File: config.mk
export PLATFORM = asap7
export DESIGN_NAME = regfile_writeback
export DESIGN_NICKNAME = d
export VERILOG_FILES = /design/src/rtl/regfile_writeback.sv
export SDC_FILE = /design/constraint.sdc
export NUM_CORES = 1
export LEC_CHECK = 0
export BUFFER_PORTS_ARGS = -buffer_cell BUFx4_ASAP7_75t_R
export CAP_MARGIN = 20
export CORE_ASPECT_RATIO = 0.9
export CORE_MARGIN = 1.5
export CORE_UTILIZATION = 42
export CORNER = BC
export CTS_CLUSTER_DIAMETER = 20
export DETAILED_ROUTE_END_ITERATION = 12
export GPL_TIMING_DRIVEN = 0
export PLACE_DENSITY_LB_ADDON = 0.2
export SLEW_MARGIN = 0
export SYNTH_ARGS = -nofsm -noshare
export SYNTH_HDL_FRONTEND = slang
export SYNTH_SLANG_ARGS = --single-unit
File: constraint.sdc
# times in ps, capacitances in fF
create_clock -name clk -period 360 [get_ports clk]
set_input_delay 72 -clock clk [delete_from_list [all_inputs] [get_ports clk]]
set_output_delay 72 -clock clk [all_outputs]
set_load 5 [all_outputs]
File: src/rtl/regfile_writeback.sv
// Writeback initiator: buffers execute results in an in-order queue and drains
// one entry per cycle onto the register-file write port, tracking R0 in a shadow.
module regfile_writeback #(
  parameter int DEPTH = 4,
  parameter int PTR_W = 2
) (
  input  logic        clk,
  input  logic        reset_n,
  input  logic        wbValid,
  output logic        wbReady,
  input  logic [3:0]  wbDest,
  input  logic [15:0] wbData,
  input  logic        wbR0En,
  input  logic [15:0] wbR0Data,
  input  logic        wbStall,
  output logic        registerWrite,
  output logic [3:0]  regWriteLocal,
  output logic [15:0] dataWrite,
  output logic [15:0] r0Write,
  output logic [15:0] pendingMask,
  output logic [15:0] r0Shadow
);

  logic [3:0]       dest_q   [DEPTH];
  logic [15:0]      data_q   [DEPTH];
  logic             r0en_q   [DEPTH];
  logic [15:0]      r0data_q [DEPTH];
  logic [PTR_W-1:0] wr_ptr;
  logic [PTR_W-1:0] rd_ptr;
  logic [PTR_W:0]   count;
  logic             full;
  logic             empty;
  logic             push;
  logic             pop;
  logic [15:0]      r0_resolved;

  // Handshake: a result transfers on a rising edge where wbValid && wbReady;
  // wbReady depends only on occupancy, and execute holds its data until then.
  assign full    = (count == (PTR_W+1)'(DEPTH));
  assign empty   = (count == '0);
  assign wbReady = !full;
  assign push    = wbValid && !full;
  assign pop     = !empty && !wbStall;

  // The R0 port outranks a dest=0 data write; otherwise R0 keeps its value.
  always_comb begin
    r0_resolved = r0Shadow;
    if (r0en_q[rd_ptr]) begin
      r0_resolved = r0data_q[rd_ptr];
    end else if (dest_q[rd_ptr] == 4'd0) begin
      r0_resolved = data_q[rd_ptr];
    end
  end

  always_ff @(posedge clk) begin
    if (push) begin
      dest_q[wr_ptr]   <= wbDest;
      data_q[wr_ptr]   <= wbData;
      r0en_q[wr_ptr]   <= wbR0En;
      r0data_q[wr_ptr] <= wbR0Data;
    end
  end

  always_ff @(posedge clk or negedge reset_n) begin
    if (!reset_n) begin
      wr_ptr        <= '0;
      rd_ptr        <= '0;
      count         <= '0;
      registerWrite <= 1'b0;
      regWriteLocal <= 4'd0;
      dataWrite     <= 16'h0000;
      r0Write       <= 16'h0000;
      r0Shadow      <= 16'h0000;
    end else begin
      registerWrite <= pop;
      if (push) begin
        wr_ptr <= wr_ptr + PTR_W'(1);
      end
      if (pop) begin
        rd_ptr        <= rd_ptr + PTR_W'(1);
        regWriteLocal <= dest_q[rd_ptr];
        dataWrite     <= data_q[rd_ptr];
        r0Write       <= r0_resolved;
        r0Shadow      <= r0_resolved;
      end
      case ({push, pop})
        2'b10:   count <= count + (PTR_W+1)'(1);
        2'b01:   count <= count - (PTR_W+1)'(1);
        default: count <= count;
      endcase
    end
  end

  // An entry is occupied when its distance from the head is below count.
  always_comb begin
    pendingMask = 16'h0000;
    for (int i = 0; i < DEPTH; i++) begin
      if ({1'b0, PTR_W'(PTR_W'(i) - rd_ptr)} < count) begin
        pendingMask[dest_q[i]] = 1'b1;
        if (r0en_q[i]) begin
          pendingMask[0] = 1'b1;
        end
      end
    end
  end

endmodule

Yosys cells after proc, flatten, opt, wreduce, memory -nomap -nowiden
Memory sizes are Yosys's and may differ from the RTL's.
Cells that the tools add are included.

word-level totals
  register bits = 44
  bits in latches = 0
  bits in writable memories = 148
  bits in read-only memories = 0
  input bits = 41
  output and inout bits = 70
  word-level logic and storage cells = 72
  memories kept = 4

cells by class
  $add $sub $neg = 8
  multipliers = 0
  divide/modulo/power cells = 0
  order comparisons = 12
  equality and inequality tests = 3
  shift-type cells = 0
  muxes and demuxes = 21
  bitwise gates (word level) = 3
  reduce and logical (&&, ||, !) cells = 14

memories
  name      depth  width  rd ports  clocked after memory_dff  write ports  line  source
  data_q    4      16     1         0                         1            25    logic [15:0] data_q [DEPTH];
  r0data_q  4      16     1         0                         1            27    logic [15:0] r0data_q [DEPTH];
  dest_q    4      4      5         0                         1            24    logic [3:0] dest_q [DEPTH];
  r0en_q    4      1      5         0                         1            26    logic r0en_q [DEPTH];

operator list
  kind                                                                    count
  16-bit 2-to-1 mux                                                       6
  16-bit bitwise OR                                                       3
  4-bit by 5-bit < comparator with 1-bit output (second input constant)   4
  1-bit demux with 4-bit select                                           4
  4-bit by 1-bit >= comparator with 1-bit output (second input constant)  4
  2-bit by 3-bit < comparator with 1-bit output                           4
  1-bit 2-to-1 mux                                                        10
  1-bit logical AND                                                       6
  3-bit one-hot mux with 2 select lines                                   1
  2-bit by 1-bit adder with 2-bit output (second input constant)          2
  4-bit logical NOT                                                       1
  2-bit nonzero test                                                      2
  1-bit by 2-bit subtractor with 2-bit output (first input constant)      2
  2-bit subtractor (first input constant)                                 2
  3-bit by 1-bit adder with 3-bit output (second input constant)          1
  3-bit equality test (second input constant)                             1
  1-bit logical NOT                                                       3
  3-bit logical NOT                                                       1
  3-bit by 1-bit subtractor with 3-bit output (second input constant)     1
  2-bit by 1-bit equality test with 1-bit output (second input constant)  1
  2-bit equality test (second input constant)                             1
  2-bit AND reduction                                                     1

Logic depth before layout (Yosys ltp)
  depth after elaboration = 15
  mapped depth = 8
  depth with buffers taken out = 5

Worst setup path after synthesis
OpenSTA, ideal clock, no wires.

  path type = register to output
  start point = register rd_ptr[0]
  end point = output pendingMask[2]
  arrival = 219.8 ps
  data required time = 288.0 ps
  setup slack = 68.2 ps
  cell stages (with the launch flop) = 8
  path buffers = 2
  cell sequence = DFFASRHQNx1 -> BUFx6f -> BUFx6f -> OR2x2 -> OA211x2 -> OA211x2 -> AO33x2 -> AO221x1

between the ends
  longest elaborated chain between the ends = 9
  elaborated cells on any way between the ends = 15
  those cells by class = 4 x add/sub; 4 x order compare; 4 x mux; 3 x bitwise

ends and longest elaborated chain
  element                                        line  source
  from (decl)                                    29    logic [PTR_W-1:0] rd_ptr;
  from (signal assigned)                         80    rd_ptr <= rd_ptr + PTR_W'(1);
  1-bit by 2-bit subtractor with 2-bit output    98    if ({1'b0, PTR_W'(PTR_W'(i) - rd_ptr)} < count) begin
  2-bit by 3-bit < comparator with 1-bit output  98
  16-bit 2-to-1 mux                              98
  16-bit bitwise OR (no line)                    n/a
  16-bit 2-to-1 mux                              98
  16-bit bitwise OR (no line)                    n/a
  16-bit 2-to-1 mux                              98
  16-bit bitwise OR (no line)                    n/a
  16-bit 2-to-1 mux (*)                          98
  to (decl)                                      20    output logic [15:0] pendingMask,

Every way passes the cells marked *; elsewhere a longest branch is shown, timed or not.

Worst setup path after layout
Same ends and word-level chain as after synthesis.

==> results.md <==
* Number of nets at the end of the flow at 1409
* Fraction of power consumed by the clock network at 0.115
* Worst min path class: in -> async
* Summed negative setup slack over all endpoints at 0 ps
* List of cells traversed by the critical path: BUFx6f -> OR2x2 -> OA211x2 -> OA211x2 -> AO33x2 -> AO221x1 -> BUFx6f
* Site Rows at 65
* Crit Path Class: reg -> out
* Proportion of synthesized chip area in sequential cells at 0.406
* Post-Place Cell Area at 164 µm²
* Number of synthesized register bits at 192
* Residual antenna-violating net count after detailed routing at 0
* Global router's overall resource usage at 0.0985
* Internal Dissipation at 3.63 mW
* Setup violators final at 0
* Number of input and output port buffers inserted at 110
* Horizontal die dimension at 22.7 µm
* Placeable core area at 346 µm²
* Switching power total at 2.49 mW
* Areal power density over the cells at 35700 nW/µm²
* DRT iter0 DRCs at 263
* Total of warnings raised by yosys at 1
* Final worst-path cycle share at 0.988
* Max frequency at 2810 MHz
* Max VDD drop at 8.27 mV
* Die Span Y at 20.8 µm
* CTS tree: built
* Largest net degree at the start of global routing at 45
* Via count at 11900
* LEAKAGE at 102 nW
* Master cell of the clock root buffer: BUFx4_ASAP7_75t_R
* Number of failing hold endpoints at the final stage at 0
* Arr. time, crit path at 284 ps
* Number of distinct standard cells referenced by the synthesized netlist at 36
* H-tree depth at 4
* Slew at the pin closest to its max-slew limit at 135 ps
* Outcome: complete, no violations
* Top library cells by usage in the layout, fill and taps aside: AO21x1_ASAP7_75t_R, DFFHQNx1_ASAP7_75t_R, INVx1_ASAP7_75t_R, NAND2x1_ASAP7_75t_R, BUFx4_ASAP7_75t_R
* Final count of pins violating max slew at 0
* Via density per instance at 7.86
* Detailed Place HPWL at 2910 µm
* Number of max-cap violations at 0
* CTS sink count at 192
* Clock Tree Buf Depth at 2
* Detailed Routing Iterations Pass 1 at 4
* Multi-input gate area at 73.0 µm²
* Fraction of power spent switching nets at 0.407
* Endpoint class of the critical path: output port
* Clock network latency to the later pin of the worst-skew pair at 70 ps
* Layout area overhead at 16.5%
* Number of clock buffers inserted by TritonCTS at 17
* Part of the power in combinational logic at 0.595
* Slowest CP cell: DFFASRHQNx1_ASAP7_75t_R
* Vias in the first global route at 10100
* Synthesized instance count at 1182
* Synthesized cell area at 147 µm²
* Buf/Inv on CP at 2
* Final wirelength at 3930 µm
* Crit path time final at 356 ps
* Num ports at 111
* Overflow left after global routing at 0
* Headroom to the max-slew limit at 0.579
* Most frequent standard cell in the layout excluding fill and tap cells: AO21x1_ASAP7_75t_R
* Wire length of the first global-routing pass at 5750 µm
* Unrepaired setup endpoints after global routing: false
* Effective utilization at floorplan at 0.426
* Number of inserted filler cells in the final layout at 1894
* Routed length per placed instance at 2.60 µm
* Sequential Area at 59.8 µm²
* Critical Path Max Stage Delay at 50 ps
* Final GP Congestion at 0.617
* Clock transition at the registers of the reported paths at 15 ps
* Area of the die at 472 µm²
* Post-synthesis area per instance at 0.125 µm²
* Antenna diode count at 0
* Sequential share of power at 0.291
* Family with the most delay on the worst path: compound AO/OA/AOI/OAI gates
* Remaining design rule violation count at 0
* Worst Clk Skew at 10.1 ps
* Final standard cell area without fillers at 172 µm²
* Launch instance of the worst register-to-register path: rd_ptr[1]
* Critical Path Source Type: flop
* Peak fanout along the critical path at 8
* Worst setup path startpoint: rd_ptr[0]
* Share of layout cells above drive strength 1 at 0.333
* Data required time at the worst endpoint at 288 ps
## per-stage QoR
stage / utilization / hold WS (ps) / worst slack, ps / std cells / power [mW]
global route: 0.496 / 11.3 / 0.115 / 1511 / 6.29
CTS: 0.493 / 18.4 / 0.684 / 1501 / 6.06
detailed placement: 0.475 / 43.9 / 42.5 / 1465 / 5.33
floorplan: - / 43.0 / 68.2 / 1225 / 4.61
global placement: 0.475 / 43.9 / 40.2 / 1465 / 5.32
finish: 0.496 / 8.17 / 4.37 / 1511 / 6.12
## final timing paths
kind / end / slack (ps) / depth (start not counted)
setup / recovery: pendingMask[2] / 4 / 7
hold reg to reg: r0data_q[3][12] / 45 / 2
setup reg to reg: r0Shadow[14] / 88 / 9
hold / removal: r0Shadow[5] / 8 / 1
max in group asynchronous: r0Shadow[8] / 301 / 1
min in group clk: data_q[2][8] / 22 / 2
## timing repair
item	in CTS	in global routing
setup buffers	5	10
setup endpoints to repair	16	7
pin swaps	2	5
hold buffers	0	0
gates resized for setup	12	4
## power by group through the flow
| stage | sequential, mW | combinational, mW | clock, mW |
|---|---|---|---|
| final | 1.78 | 3.64 | 0.702 |
| after global routing | 1.80 | 3.76 | 0.729 |
| after CTS | 1.78 | 3.57 | 0.706 |
| after detailed placement | 1.81 | 3.53 | 0 |
| after global placement | 1.80 | 3.52 | 0 |
| after floorplan | 1.78 | 2.83 | 0 |
## area by class of cell
| class | count | area share |
|---|---|---|
| tap | 130 | 0.0221 |
| sequential | 192 | 0.349 |
| inverter | 128 | 0.0330 |
| multi-input combinational | 744 | 0.425 |
| clock inverter | 9 | 0.00561 |
| clock buffer | 23 | 0.0276 |
| tie | 44 | 0.0112 |
| timing repair buffer | 125 | 0.0736 |
| buffer | 116 | 0.0531 |
## cell usage after synthesis
library cell	instances	area share
INVx2_ASAP7_75t_R	1	0.00040
OAI21x1_ASAP7_75t_R	3	0.0024
AO21x1_ASAP7_75t_R	162	0.096
BUFx3_ASAP7_75t_R	9	0.0053
OR5x1_ASAP7_75t_R	16	0.013
INVx5_ASAP7_75t_R	1	0.00069
AND4x2_ASAP7_75t_R	12	0.0095
DFFHQNx1_ASAP7_75t_R	148	0.29
AND4x1_ASAP7_75t_R	29	0.020
INVx1_ASAP7_75t_R	126	0.037
AND5x1_ASAP7_75t_R	4	0.0032
AND3x1_ASAP7_75t_R	86	0.051
OA22x2_ASAP7_75t_R	1	0.00099
OR4x1_ASAP7_75t_R	27	0.019
OR3x1_ASAP7_75t_R	30	0.018
XNOR2x2_ASAP7_75t_R	7	0.0076
AO22x1_ASAP7_75t_R	4	0.0036
OA21x2_ASAP7_75t_R	64	0.044
NAND2x1_ASAP7_75t_R	122	0.072
AO211x2_ASAP7_75t_R	8	0.013
NOR2x1_ASAP7_75t_R	55	0.033
AOI21x1_ASAP7_75t_R	2	0.0016
AND2x2_ASAP7_75t_R	25	0.015
BUFx6f_ASAP7_75t_R	3	0.0030
MAJx2_ASAP7_75t_R	2	0.0018
AOI211x1_ASAP7_75t_R	8	0.0095
OAI22x1_ASAP7_75t_R	1	0.00099
AO32x1_ASAP7_75t_R	7	0.0055
DFFASRHQNx1_ASAP7_75t_R	44	0.11
TIEHIx1_ASAP7_75t_R	1	0.00030
AO33x2_ASAP7_75t_R	1	0.00099
AO221x1_ASAP7_75t_R	5	0.0049
BUFx2_ASAP7_75t_R	104	0.051
BUFx4f_ASAP7_75t_R	1	0.00079
OA211x2_ASAP7_75t_R	58	0.046
OR2x2_ASAP7_75t_R	5	0.0030
## kinds of logic (layout without fill, tap and decap cells)
group / after synthesis / after routing / share of synthesized area
other: 1 / 44 / 0.000297
XOR/XNOR: 7 / 7 / 0.00762
adder cells (fa/ha/maj): 2 / 2 / 0.00178
flip-flops: 192 / 192 / 0.406
AND/OR/NAND/NOR: 411 / 411 / 0.256
buffers and inverters: 245 / 401 / 0.0990
AO/OA/AOI/OAI: 324 / 324 / 0.229
## sequential cells by signal, summed over array words and instances, names as in the netlist, 3 cells and up
signal,flops
data_q,64
r0data_q,64
dataWrite,16
dest_q,16
r0Shadow,16
r0en_q,4
regWriteLocal,4
count,3
## routing by layer
layer	part of all wire	routed length, µm	track usage
M2	0.42	1660	0.253
M3	0.45	1760	0.183
M4	0.10	404	0.0228
M5	0.027	107	0.0231
M6	0.00051	2	0
M7	0	0	0
## worst reg2reg max path, stage by stage, from the launching register on
cell and delay (ps):
DFFASRHQNx1_ASAP7_75t_R 50, INVx2_ASAP7_75t_R 14, BUFx3_ASAP7_75t_R 18, BUFx3_ASAP7_75t_R 16
OA211x2_ASAP7_75t_R 28, BUFx2_ASAP7_75t_R 23, NOR2x1_ASAP7_75t_R 29, BUFx2_ASAP7_75t_R 33
OR4x1_ASAP7_75t_R 19, AND4x2_ASAP7_75t_R 26
(Power assumes the default switching activity.)
